**src/rtl/fpgavn_lat_pkg.sv**
```systemverilog
// Shared constants for the latched-read holding buffer: state encoding and default width.
package fpgavn_lat_pkg;

  localparam int LAT_SIZE = 8;

  typedef enum logic [1:0] {
    ST_EMPTY = 2'd0,
    ST_ONE   = 2'd1,
    ST_FULL  = 2'd2
  } lat_st_e;

endpackage

```
**src/rtl/lat_rd_slot.sv**
```systemverilog
// One storage word with load enable; resets asynchronously to RST_VAL.
module lat_rd_slot
  import fpgavn_lat_pkg::*;
#(
  parameter int              SIZE    = LAT_SIZE,
  parameter logic [SIZE-1:0] RST_VAL = {SIZE{1'b0}}
) (
  input  logic            clk,
  input  logic            rst,
  input  logic            ld,
  input  logic [SIZE-1:0] d,
  output logic [SIZE-1:0] q
);

  always_ff @(posedge clk or posedge rst) begin
    if (rst)     q <= RST_VAL;
    else if (ld) q <= d;
  end

endmodule

```
**src/rtl/s_lat_rd.sv**
```systemverilog
// Two-entry holding buffer between an ena-strobed producer and a valid/ready reader.
// Optional sticky overflow flag enabled by defining S_LAT_RD_OVF_EN.
//
// state    | meaning
// ST_EMPTY | no word held, odat keeps last value
// ST_ONE   | head slot valid
// ST_FULL  | head and tail valid, unread write is dropped
module s_lat_rd
  import fpgavn_lat_pkg::*;
#(
  parameter int              SIZE    = LAT_SIZE,
  parameter logic [SIZE-1:0] RST_VAL = {SIZE{1'b0}}
) (
  input  logic            clk,
  input  logic            rst,
  input  logic            ena,
  input  logic [SIZE-1:0] idat,
  output logic            ovld,
  input  logic            ordy,
  output logic [SIZE-1:0] odat,
  output logic            ovf,
  input  logic            ovf_clr
);

  lat_st_e         state_q, state_d;
  logic            hd_ld, hd_sel_tail, tl_ld, ovf_evt;
  logic [SIZE-1:0] hd_d, tl_q;

  always_ff @(posedge clk or posedge rst) begin
    if (rst) state_q <= ST_EMPTY;
    else     state_q <= state_d;
  end

  always_comb begin
    state_d = state_q;
    unique case (state_q)
      ST_EMPTY: if (ena) state_d = ST_ONE;
      ST_ONE: begin
        if (ena && !ordy)      state_d = ST_FULL;
        else if (!ena && ordy) state_d = ST_EMPTY;
      end
      ST_FULL:  if (!ena && ordy) state_d = ST_ONE;
      default:  state_d = ST_EMPTY;
    endcase
  end

  // ovld depends only on registered state; ena/ordy only steer slot loads
  always_comb begin
    ovld        = (state_q != ST_EMPTY);
    hd_ld       = 1'b0;
    hd_sel_tail = 1'b0;
    tl_ld       = 1'b0;
    ovf_evt     = 1'b0;
    unique case (state_q)
      ST_EMPTY: hd_ld = ena;
      ST_ONE: begin
        hd_ld = ena & ordy;
        tl_ld = ena & ~ordy;
      end
      ST_FULL: begin
        hd_ld       = ordy;
        hd_sel_tail = 1'b1;
        tl_ld       = ena & ordy;
        ovf_evt     = ena & ~ordy;
      end
      default: ;
    endcase
  end

  assign hd_d = hd_sel_tail ? tl_q : idat;

  lat_rd_slot #(.SIZE(SIZE), .RST_VAL(RST_VAL)) u_head (
    .clk (clk),
    .rst (rst),
    .ld  (hd_ld),
    .d   (hd_d),
    .q   (odat)
  );

  lat_rd_slot #(.SIZE(SIZE), .RST_VAL(RST_VAL)) u_tail (
    .clk (clk),
    .rst (rst),
    .ld  (tl_ld),
    .d   (idat),
    .q   (tl_q)
  );

`ifdef S_LAT_RD_OVF_EN
  logic ovf_q;

  // a drop on the same edge as a clear keeps the flag set
  always_ff @(posedge clk or posedge rst) begin
    if (rst)          ovf_q <= 1'b0;
    else if (ovf_evt) ovf_q <= 1'b1;
    else if (ovf_clr) ovf_q <= 1'b0;
  end

  assign ovf = ovf_q;
`else
  logic unused_ovf;
  assign unused_ovf = ovf_clr ^ ovf_evt;
  assign ovf        = 1'b0;
`endif

endmodule

```
**config.mk**
```make
export PLATFORM = asap7
export DESIGN_NAME = s_lat_rd
export DESIGN_NICKNAME = d
export VERILOG_FILES = /design/src/rtl/fpgavn_lat_pkg.sv /design/src/rtl/lat_rd_slot.sv /design/src/rtl/s_lat_rd.sv
export SDC_FILE = /design/constraint.sdc
export NUM_CORES = 1
export LEC_CHECK = 0
export BUFFER_PORTS_ARGS = -buffer_cell BUFx2_ASAP7_75t_R
export CORE_MARGIN = 1.5
export CORE_UTILIZATION = 45
export CORNER = WC
export DETAILED_ROUTE_END_ITERATION = 8
export GPL_ROUTABILITY_DRIVEN = 1
export GPL_TIMING_DRIVEN = 1
export PLACE_DENSITY = 0.71
export SETUP_SLACK_MARGIN = 15.0
export SYNTH_ARGS = -nofsm -noshare
export SYNTH_HDL_FRONTEND = slang
export SYNTH_SLANG_ARGS = --single-unit
export TNS_END_PERCENT = 50
```
**constraint.sdc**
```tcl
# times in ps, capacitances in fF
create_clock -name clk -period 330 [get_ports clk]
set_input_delay 16.5 -clock clk [delete_from_list [all_inputs] [get_ports clk]]
set_output_delay 16.5 -clock clk [all_outputs]
set_load 1 [all_outputs]
```
==> results of run 1 <==
==> cells by family (layout without fill, tap and decap cells) <==
group,count (synthesis),count (layout),share of synthesized area [%]
DFF,18,18,42.5
buffers and inverters,28,67,10.6
and+or+nand+nor,17,17,9.64
AOI/OAI and AO/OA,48,48,36.6
other,2,19,0.545
==> cells in the final DEF, fill, tap and decap left out, drive strengths merged <==
cell type | Yosys | layout
BUF | 7 | 46
OA211 | 8 | 8
INV | 21 | 21
OAI21 | 3 | 3
OR2 | 3 | 3
AO211 | 8 | 8
NAND2 | 3 | 3
AOI21 | 2 | 2
DFFASRHQN | 18 | 18
TIEHI | 1 | 18
AND3 | 8 | 8
OR3 | 3 | 3
TIELO | 1 | 1
AO21 | 18 | 18
OA21 | 9 | 9
==> registers in the layout (all words and copies together), names as in the netlist <==
signal,count
u_head.q,8
u_tail.q,8
state_q,2
==> layer usage <==
metal  up-vias  wire length (um)  GRT usage [%]
M7           -                 0              0
M1         476                 -              -
M3          53               168           11.4
M2         633               121           10.8
M5           0                17           1.89
M4          17                20           1.56
M6           0                 0              0
==> what timing repair did <==
item	4_1_cts	5_1_grt
pin swaps	14	11
hold buffers	9	0
endpoints found under the setup margin	17	17
endpoints found under the hold margin	9	0
setup buffers	5	0
gates resized for setup	5	1
==> per-stage QoR <==
stage	util, %	power [W]	instance area (um^2)	std cells	hold slack [ps]
finish	62.2	0.000232	21.0	211	2.57
global route	62.2	0.000240	21.0	211	5.53
CTS	62.2	0.000233	20.9	211	2.59
detailed placement	57.6	0.000196	19.4	193	65.7
global placement	57.6	0.000194	19.4	193	64.0
floorplan	-	0.000173	16.8	130	30.4
==> final cells by class <==
class / count / area, um^2 / area share, %
clock buffer: 4 / 0.394 / 1.88
inverter: 21 / 0.977 / 4.66
multi-input combinational: 65 / 7.48 / 35.7
sequential: 18 / 6.82 / 32.6
tap: 42 / 1.22 / 5.85
tie: 19 / 0.831 / 3.97
timing repair buffer: 42 / 3.22 / 15.4
==> power groups by stage <==
stage | logic [W] | registers [W] | clock network [W]
final | 0.000110 | 0.0000905 | 0.0000313
after global routing | 0.000116 | 0.0000914 | 0.0000329
after detailed placement | 0.000104 | 0.0000923 | 0
after CTS | 0.000110 | 0.0000907 | 0.0000318
after floorplan | 0.0000811 | 0.0000915 | 0
after global placement | 0.000102 | 0.0000920 | 0
==> worst reg2reg max path: cells and delay by family, from the launching register on <==
kind | cells | stage delay [ps]
AOI/OAI and AO/OA | 2 | 108
buffers and inverters | 1 | 38
DFF | 1 | 111
and+or+nand+nor | 1 | 53
==> path summary, 6_finish.rpt <==
kind | cells after the start | end | slack [ps]
setup reg to reg | 4 | u_tail.q[5] | -5
min in group clk | 4 | state_q[1] | 5
max in group asynchronous | 2 | state_q[1] | 277
setup / recovery | 4 | u_tail.q[5] | -5
hold reg to reg | 2 | u_tail.q[0] | 106
hold / removal | 2 | u_tail.q[3] | 3
==> results_dict.tcl, run 1 <==
set metrics [dict create \
    outcome "finished with violations" \
    violations "negative setup slack" \
    synthDistinctLibCells 18 \
    r2r_start "state_q[1]" \
    setup_viol 8 \
    sw_frac_of_total_pct 32.4 \
    grt_util_all_layers_pct 5.30 \
    grt_pass1_vias 1140 \
    synth.top_cell.area_share_pct 42.5 \
    fin_nets 183 \
    hp-class "primary input to async pin" \
    fin_ws_ps -4.63 \
    cts_tree "done" \
    wire_per_inst_um 1.55 \
    cp_top_family "flip-flops" \
    dp_hpwl_um 241 \
    synth-main-ff-cell "DFFASRHQNx1" \
    place_ws_ps -6.08 \
    path_max_fanout 8 \
    syn_area_per_cell_um2 0.142 \
    yosysWarnings 1 \
    ant_nets 0 \
    num_vias 1179 \
    maxSlewHeadroom_pct 25.1 \
    clk_pin_slew_worst_paths_ps 50 \
    crit_required_ps 372 \
    hold_viol 0 \
    cts_made_buffers 3 \
    grt_first_pass_wirelength_um 535 \
    io_buffer_count 20 \
    synth_area_leaders "DFFASRHQNx1 43%, AO211x2 12%, AO21x1 9.8%, OA211x2 5.8%, OA21x2 5.7%" \
    comb_power_share_pct 47.5 \
    rows 21 \
    crit_chain "BUFx3, OR3x1, AOI21x1, OA21x2" \
    initial_utilization_pct 47.6 \
    core-area_um2 33.7 \
    final.setup.tns_ps -28.9 \
    yosysMostFrequentCell "INVx1" \
    p_leak_nw 199 \
    finalClockSkew_ps 5.41 \
    rsz0062_at_grt "yes" \
    gr-total-overflow 0 \
    clock_latency_ps 67 \
    fillCellCount 186 \
    period_minus_slack_ps 335 \
    first_iter_violations 8 \
    gp_congestion 0.480 \
    viasPerCell 5.59 \
    end_kind "flop" \
    syn_inst 113 \
    die_width_um 8.97 \
    tightestPinTransition_ps 240 \
    crit_path_start_kind "flop" \
    antenna_cells 0 \
    seqPwrFrac_pct 39.0 \
    internal_power_w 0.000157 \
    vdd_drop_max_mv 3.05 \
    drt-total-wl_um 327 \
    grt_max_degree 19 \
    drive_above_1_share_pct 45.6 \
    p_sw_w 0.0000750 \
    critPathBufInv 1 \
    powerDensity_nw_per_um2 11100 \
    crit_type "flop to flop" \
    synth_seq_area_share_pct 42.5 \
    die-area_um2 80.4 \
    p_clk_share_pct 13.5 \
    synth-seq-cells 18 \
    yosys-top-cells-count "20 x INVx1, 18 x AO21x1, 18 x DFFASRHQNx1" \
    cts_root_buffer "BUFx2" \
    htree_levels 1 \
    finalCritPeriodShare_pct 101 \
    clockBufferDepth 2 \
    max_stage_delay_ps 111 \
    slew_viol_final 0 \
    async_reset_ff_share_pct 100 \
    cts_sinks 18 \
    die_h_um 8.97 \
    drc_errors 0 \
    maxCapViolations 0 \
    startpoint "state_q[1]" \
    syn_area_um2 16.0 \
    fmax_mhz 2990 \
    io_pins 23 \
    first_pass_iters 3 \
    area_delta_synth_final_pct 30.6 \
    cp.arrival_ps 377 \
    synth_top_area_cell "DFFASRHQNx1" \
    critical_path.slowest_cell "DFFASRHQNx1" \
]
No activity file was read; power rests on OpenSTA's default activity.
==> inputs of run 2 (changes only) <==
PLACE_DENSITY = 0.68   (was 0.71)
clock period = 430 ps   (was 330 ps; I/O delays follow)
==> results_dict.tcl, run 2 (same netlist as run 1, synthesis figures left out) <==
set metrics [dict create \
    final.setup.tns_ps 0 \
    crit_required_ps 473 \
    area_delta_synth_final_pct 26.1 \
    die-area_um2 80.4 \
    die_width_um 8.97 \
    clock_latency_ps 67 \
    drt-total-wl_um 305 \
    num_vias 1190 \
    ant_nets 0 \
    final_area_um2 20.2 \
    core-area_um2 33.7 \
    holdBufCountCts 8 \
    drive_above_1_share_pct 42.6 \
    antenna_cells 0 \
    m3WireLength_um 155 \
    path_max_fanout 9 \
    first_iter_violations 25 \
    hp-class "primary input to async pin" \
    slew_viol_final 0 \
    dp_hpwl_um 234 \
    finalClockSkew_ps 5.32 \
    m2_length_um 117 \
    grt_util_all_layers_pct 4.90 \
    power_w 0.000173 \
    final_common_cell "BUFx2" \
    gp_congestion 0.475 \
    htree_levels 1 \
    tightestPinTransition_ps 242 \
    rsz0062_at_grt "no" \
    maxCapViolations 0 \
    gr-total-overflow 0 \
    final_cell_mix "38 x BUFx2, 20 x INVx1, 18 x AO21x1, 18 x DFFASRHQNx1, 18 x TIEHIx1" \
    rows 21 \
    place_ws_ps 59.4 \
    io_pins 23 \
    hold_viol 0 \
    grt_pass1_vias 1155 \
    finalCritPeriodShare_pct 88.0 \
    grt_max_degree 19 \
    dpl_cell_area_um2 19.1 \
    first_pass_iters 2 \
    fmax_mhz 2640 \
    crit_type "flop to flop" \
    setup_viol 0 \
    fin_nets 176 \
    period_minus_slack_ps 378 \
    fin_ws_ps 51.6 \
    reg.largest.list "u_head.q x8, u_tail.q x8, state_q x2" \
    drc_errors 0 \
    cts_root_buffer "BUFx2" \
    viasPerCell 5.83 \
    clockBufferDepth 2 \
    fillCellCount 193 \
    crit_path_start_kind "flop" \
    maxSlewHeadroom_pct 24.3 \
    initial_utilization_pct 47.6 \
    cts_tree "done" \
    vdd_drop_max_mv 2.38 \
    grt_first_pass_wirelength_um 498 \
    r2r_start "state_q[0]" \
    cp.arrival_ps 422 \
    die_h_um 8.97 \
    wire_per_inst_um 1.50 \
    cts_setup_buffers 0 \
    outcome "complete, no violations" \
    startpoint "state_q[0]" \
    p_leak_nw 185 \
    wl_m4_um 18 \
    cts_made_buffers 3 \
    postLayoutCoreUtil_pct 60.0 \
    cts_sinks 18 \
    end_kind "flop" \
    ctsResizeCount 0 \
    powerDensity_nw_per_um2 8560 \
    io_buffer_count 20 \
    clk_pin_slew_worst_paths_ps 51 \
]
-- run 2: metal layers --
metal,track usage (%),part of all wire [%]
M5,2.22,4.9
M2,9.91,38
M3,10.4,51
M7,0,0
M4,1.41,5.9
M6,0,0
-- run 2: metrics by stage --
stage	cells	hold WS [ps]
finish	204	7.79
global route	204	12.2
CTS	202	0.0293
detailed placement	190	70.4
global placement	190	69.5
floorplan	130	35.4
-- run 2: where the power goes --
part | switching, W | internal (W) | total (W)
logic | 0.0000369 | 0.0000409 | 0.0000780
registers | 0.00000674 | 0.0000641 | 0.0000709
clock network | 0.0000125 | 0.0000117 | 0.0000242
-- run 2: cell type report --
| cell class | count | area, um^2 | area share (%) |
|---|---|---|---|
| clock buffer | 4 | 0.394 | 1.95 |
| timing repair buffer | 35 | 2.55 | 12.6 |
| inverter | 21 | 0.977 | 4.83 |
| tie | 19 | 0.831 | 4.11 |
| sequential | 18 | 6.82 | 33.7 |
| multi-input combinational | 65 | 7.42 | 36.7 |
| tap | 42 | 1.22 | 6.06 |
-- run 2: worst max-delay path: stages, from the launching register on --
cell         delay (ps)
DFFASRHQNx1         129
OR2x2                52
OR2x2                60
AOI21x1              59
OA21x2               53
-- run 2: final timing paths --
path	endpoint	slack [ps]	cells past startpoint
min in group clk	state_q[0]	19	4
max in group asynchronous	u_head.q[4]	372	2
max reg2reg	u_tail.q[3]	52	4
min reg2reg	u_tail.q[6]	105	2
min	u_tail.q[4]	8	2
max	u_tail.q[3]	52	4
==> inputs of run 3 (changes only) <==
SYNTH_HIERARCHICAL = 1   (was default)
SYNTH_MINIMUM_KEEP_SIZE = 0   (was default)
==> results_dict.tcl, run 3 <==
set metrics [dict create \
    synth_seq_area_share_pct 40.6 \
    final.setup.tns_ps 0 \
    reg.largest.list "u_head/q x8, u_tail/q x8, state_q x2" \
    initial_utilization_pct 46.4 \
    syn_area_per_cell_um2 0.127 \
    crit_path_start_kind "flop" \
    yosysMostFrequentCell "INVx1" \
    seqPwrFrac_pct 42.7 \
    antenna_cells 0 \
    hold_path_depth 3 \
    fin_hold_ws_ps 14.7 \
    die_width_um 9.11 \
    synth_area_leaders "DFFASRHQNx1 41%, OA21x2 11%, BUFx12f 9.4%, INVx1 8.8%, NAND2x1 8.3%" \
    rsz0062_at_grt "no" \
    cts_tree "done" \
    synth-main-ff-cell "DFFASRHQNx1" \
    fin_nets 187 \
    cts_setup_buffers 0 \
    max_stage_delay_ps 131 \
    crit_type "flop to flop" \
    synth-seq-cells 18 \
    rows 22 \
    io_pins 23 \
    area_delta_synth_final_pct 15.9 \
    ctsResizeCount 0 \
    crit_chain "AND2x2, AO21x1, AO22x2, NAND2x1, OA21x2" \
    finalCritPeriodShare_pct 92.2 \
    first_iter_violations 15 \
    m3WireLength_um 123 \
    holdBufCountCts 11 \
    drc_errors 0 \
    clock_latency_ps 66 \
    outcome "complete, no violations" \
    dp_hpwl_um 204 \
    powerDensity_nw_per_um2 7860 \
    synthDistinctLibCells 23 \
    core-area_um2 36.2 \
    sw_frac_of_total_pct 31.6 \
    grt_first_pass_wirelength_um 426 \
    r2r.worst_path.cells 5 \
    cts_sinks 18 \
    num_vias 1110 \
    path_max_fanout 16 \
    syn_inst 132 \
    hold_viol 0 \
    async_reset_ff_share_pct 100 \
    wire_per_inst_um 1.20 \
    clk_pin_slew_worst_paths_ps 47 \
    final_cell_mix "34 x INVx1, 34 x BUFx2, 18 x OA21x2, 18 x DFFASRHQNx1, 18 x TIEHIx1" \
    grt_util_all_layers_pct 4.15 \
    end_kind "flop" \
    maxSlewHeadroom_pct 64.2 \
    grt_max_degree 18 \
    synth_comb_area_leader "buffers and inverters" \
    synth_top_area_cell "DFFASRHQNx1" \
    cts_root_buffer "BUFx2" \
    synth.top_cell.area_share_pct 40.6 \
    drive_above_1_share_pct 36.4 \
    setup_viol 0 \
    gp_congestion 0.460 \
    viasPerCell 5.12 \
    maxCapViolations 0 \
    yosys.area_share.xor_xnor_pct 0 \
    gr-total-overflow 0 \
    first_pass_iters 3 \
    drt-total-wl_um 261 \
    crit_required_ps 471 \
    yosys.area_share.simple_pct 19.3 \
    internal_power_w 0.000105 \
    finalClockSkew_ps 5.21 \
    yosysWarnings 34 \
    m2_length_um 97 \
    yosys-top-cells-count "34 x INVx1, 18 x DFFASRHQNx1, 18 x OA21x2" \
    slew_viol_final 0 \
    tightestPinTransition_ps 115 \
    clockBufferDepth 2 \
    p_sw_w 0.0000485 \
    fmax_mhz 2520 \
    io_buffer_count 20 \
    vdd_drop_max_mv 1.95 \
    cts_made_buffers 3 \
    synth_fa_ha_area_share_pct 0 \
    p_clk_share_pct 15.3 \
    die-area_um2 83.1 \
    synth-compound-area-share_pct 17.2 \
    die_h_um 9.11 \
    comb_power_share_pct 42.0 \
    critical_path.slowest_cell "DFFASRHQNx1" \
    syn_area_um2 16.8 \
    grt_pass1_vias 1080 \
    ant_nets 0 \
    period_minus_slack_ps 396 \
    cp.arrival_ps 437 \
    htree_levels 1 \
    wl_m4_um 25 \
    p_leak_nw 167 \
    hp-class "primary input to flop" \
]
-- run 3: changes by cell type after synthesis, sizes merged, moves of 8 or more --
| cell | delta |
|---|---|
| INV | +16 |
| NAND2 | +16 |
| AO21 | -9 |
| OA21 | +9 |
| AO211 | -8 |
| OA211 | -8 |
-- run 3: logic make-up after synthesis --
kind of cell,Yosys count
other,4
DFF,18
buffers and inverters,47
and+or+nand+nor,34
AOI/OAI and AO/OA,29
-- run 3: metrics by stage --
step	cells	utilization, %	setup WS (ps)	power (W)	instance area (um^2)
after global routing	217	53.8	26.3	0.000159	19.5
after global placement	202	50.5	43.1	0.000129	18.3
final	217	53.8	33.5	0.000153	19.5
after floorplan	147	-	49.5	0.000129	17.5
after CTS	217	53.8	33.3	0.000155	19.5
after detailed placement	202	50.5	39.2	0.000131	18.3
-- run 3: power groups by stage --
stage | clock [W] | combinational [W] | sequential [W]
floorplan | 0 | 0.0000622 | 0.0000663
global placement | 0 | 0.0000626 | 0.0000666
detailed placement | 0 | 0.0000636 | 0.0000669
CTS | 0.0000238 | 0.0000652 | 0.0000656
global route | 0.0000247 | 0.0000685 | 0.0000660
finish | 0.0000234 | 0.0000644 | 0.0000655
-- run 3: cell type report --
class,count,area (um^2)
inverter,37,1.69
tie,19,0.831
timing repair buffer,32,2.35
fill,220,16.7
clock buffer,4,0.394
multi-input combinational,63,6.14
sequential,18,6.82
tap,44,1.28
-- run 3: per-layer routing --
metal	track usage, %	share of wire, %	up-vias
M7	0	0	-
M6	0	0	0
M5	2.33	5.7	0
M4	1.99	9.6	15
M3	8.02	47	49
M2	8.08	37	593
M1	-	-	453
-- run 3: critical path, delay by kind of cell (launching register included) --
kind             cells  cell delay [ps]
AND/OR/NAND/NOR      2               93
AO/OA/AOI/OAI        3              144
flip-flops           1              131
-- run 3: final timing paths --
kind | slack (ps) | start | to
worst max-delay path | 34 | state_q[1] | u_head/q[2]
worst min-delay path | 15 | ordy | state_q[1]
worst min register to register | 104 | u_tail/q[6] | u_tail/q[6]
worst max register to register | 34 | state_q[1] | u_head/q[2]
min in group asynchronous | 24 | rst | u_tail/q[0]
max in group asynchronous | 344 | rst | u_head/q[3]
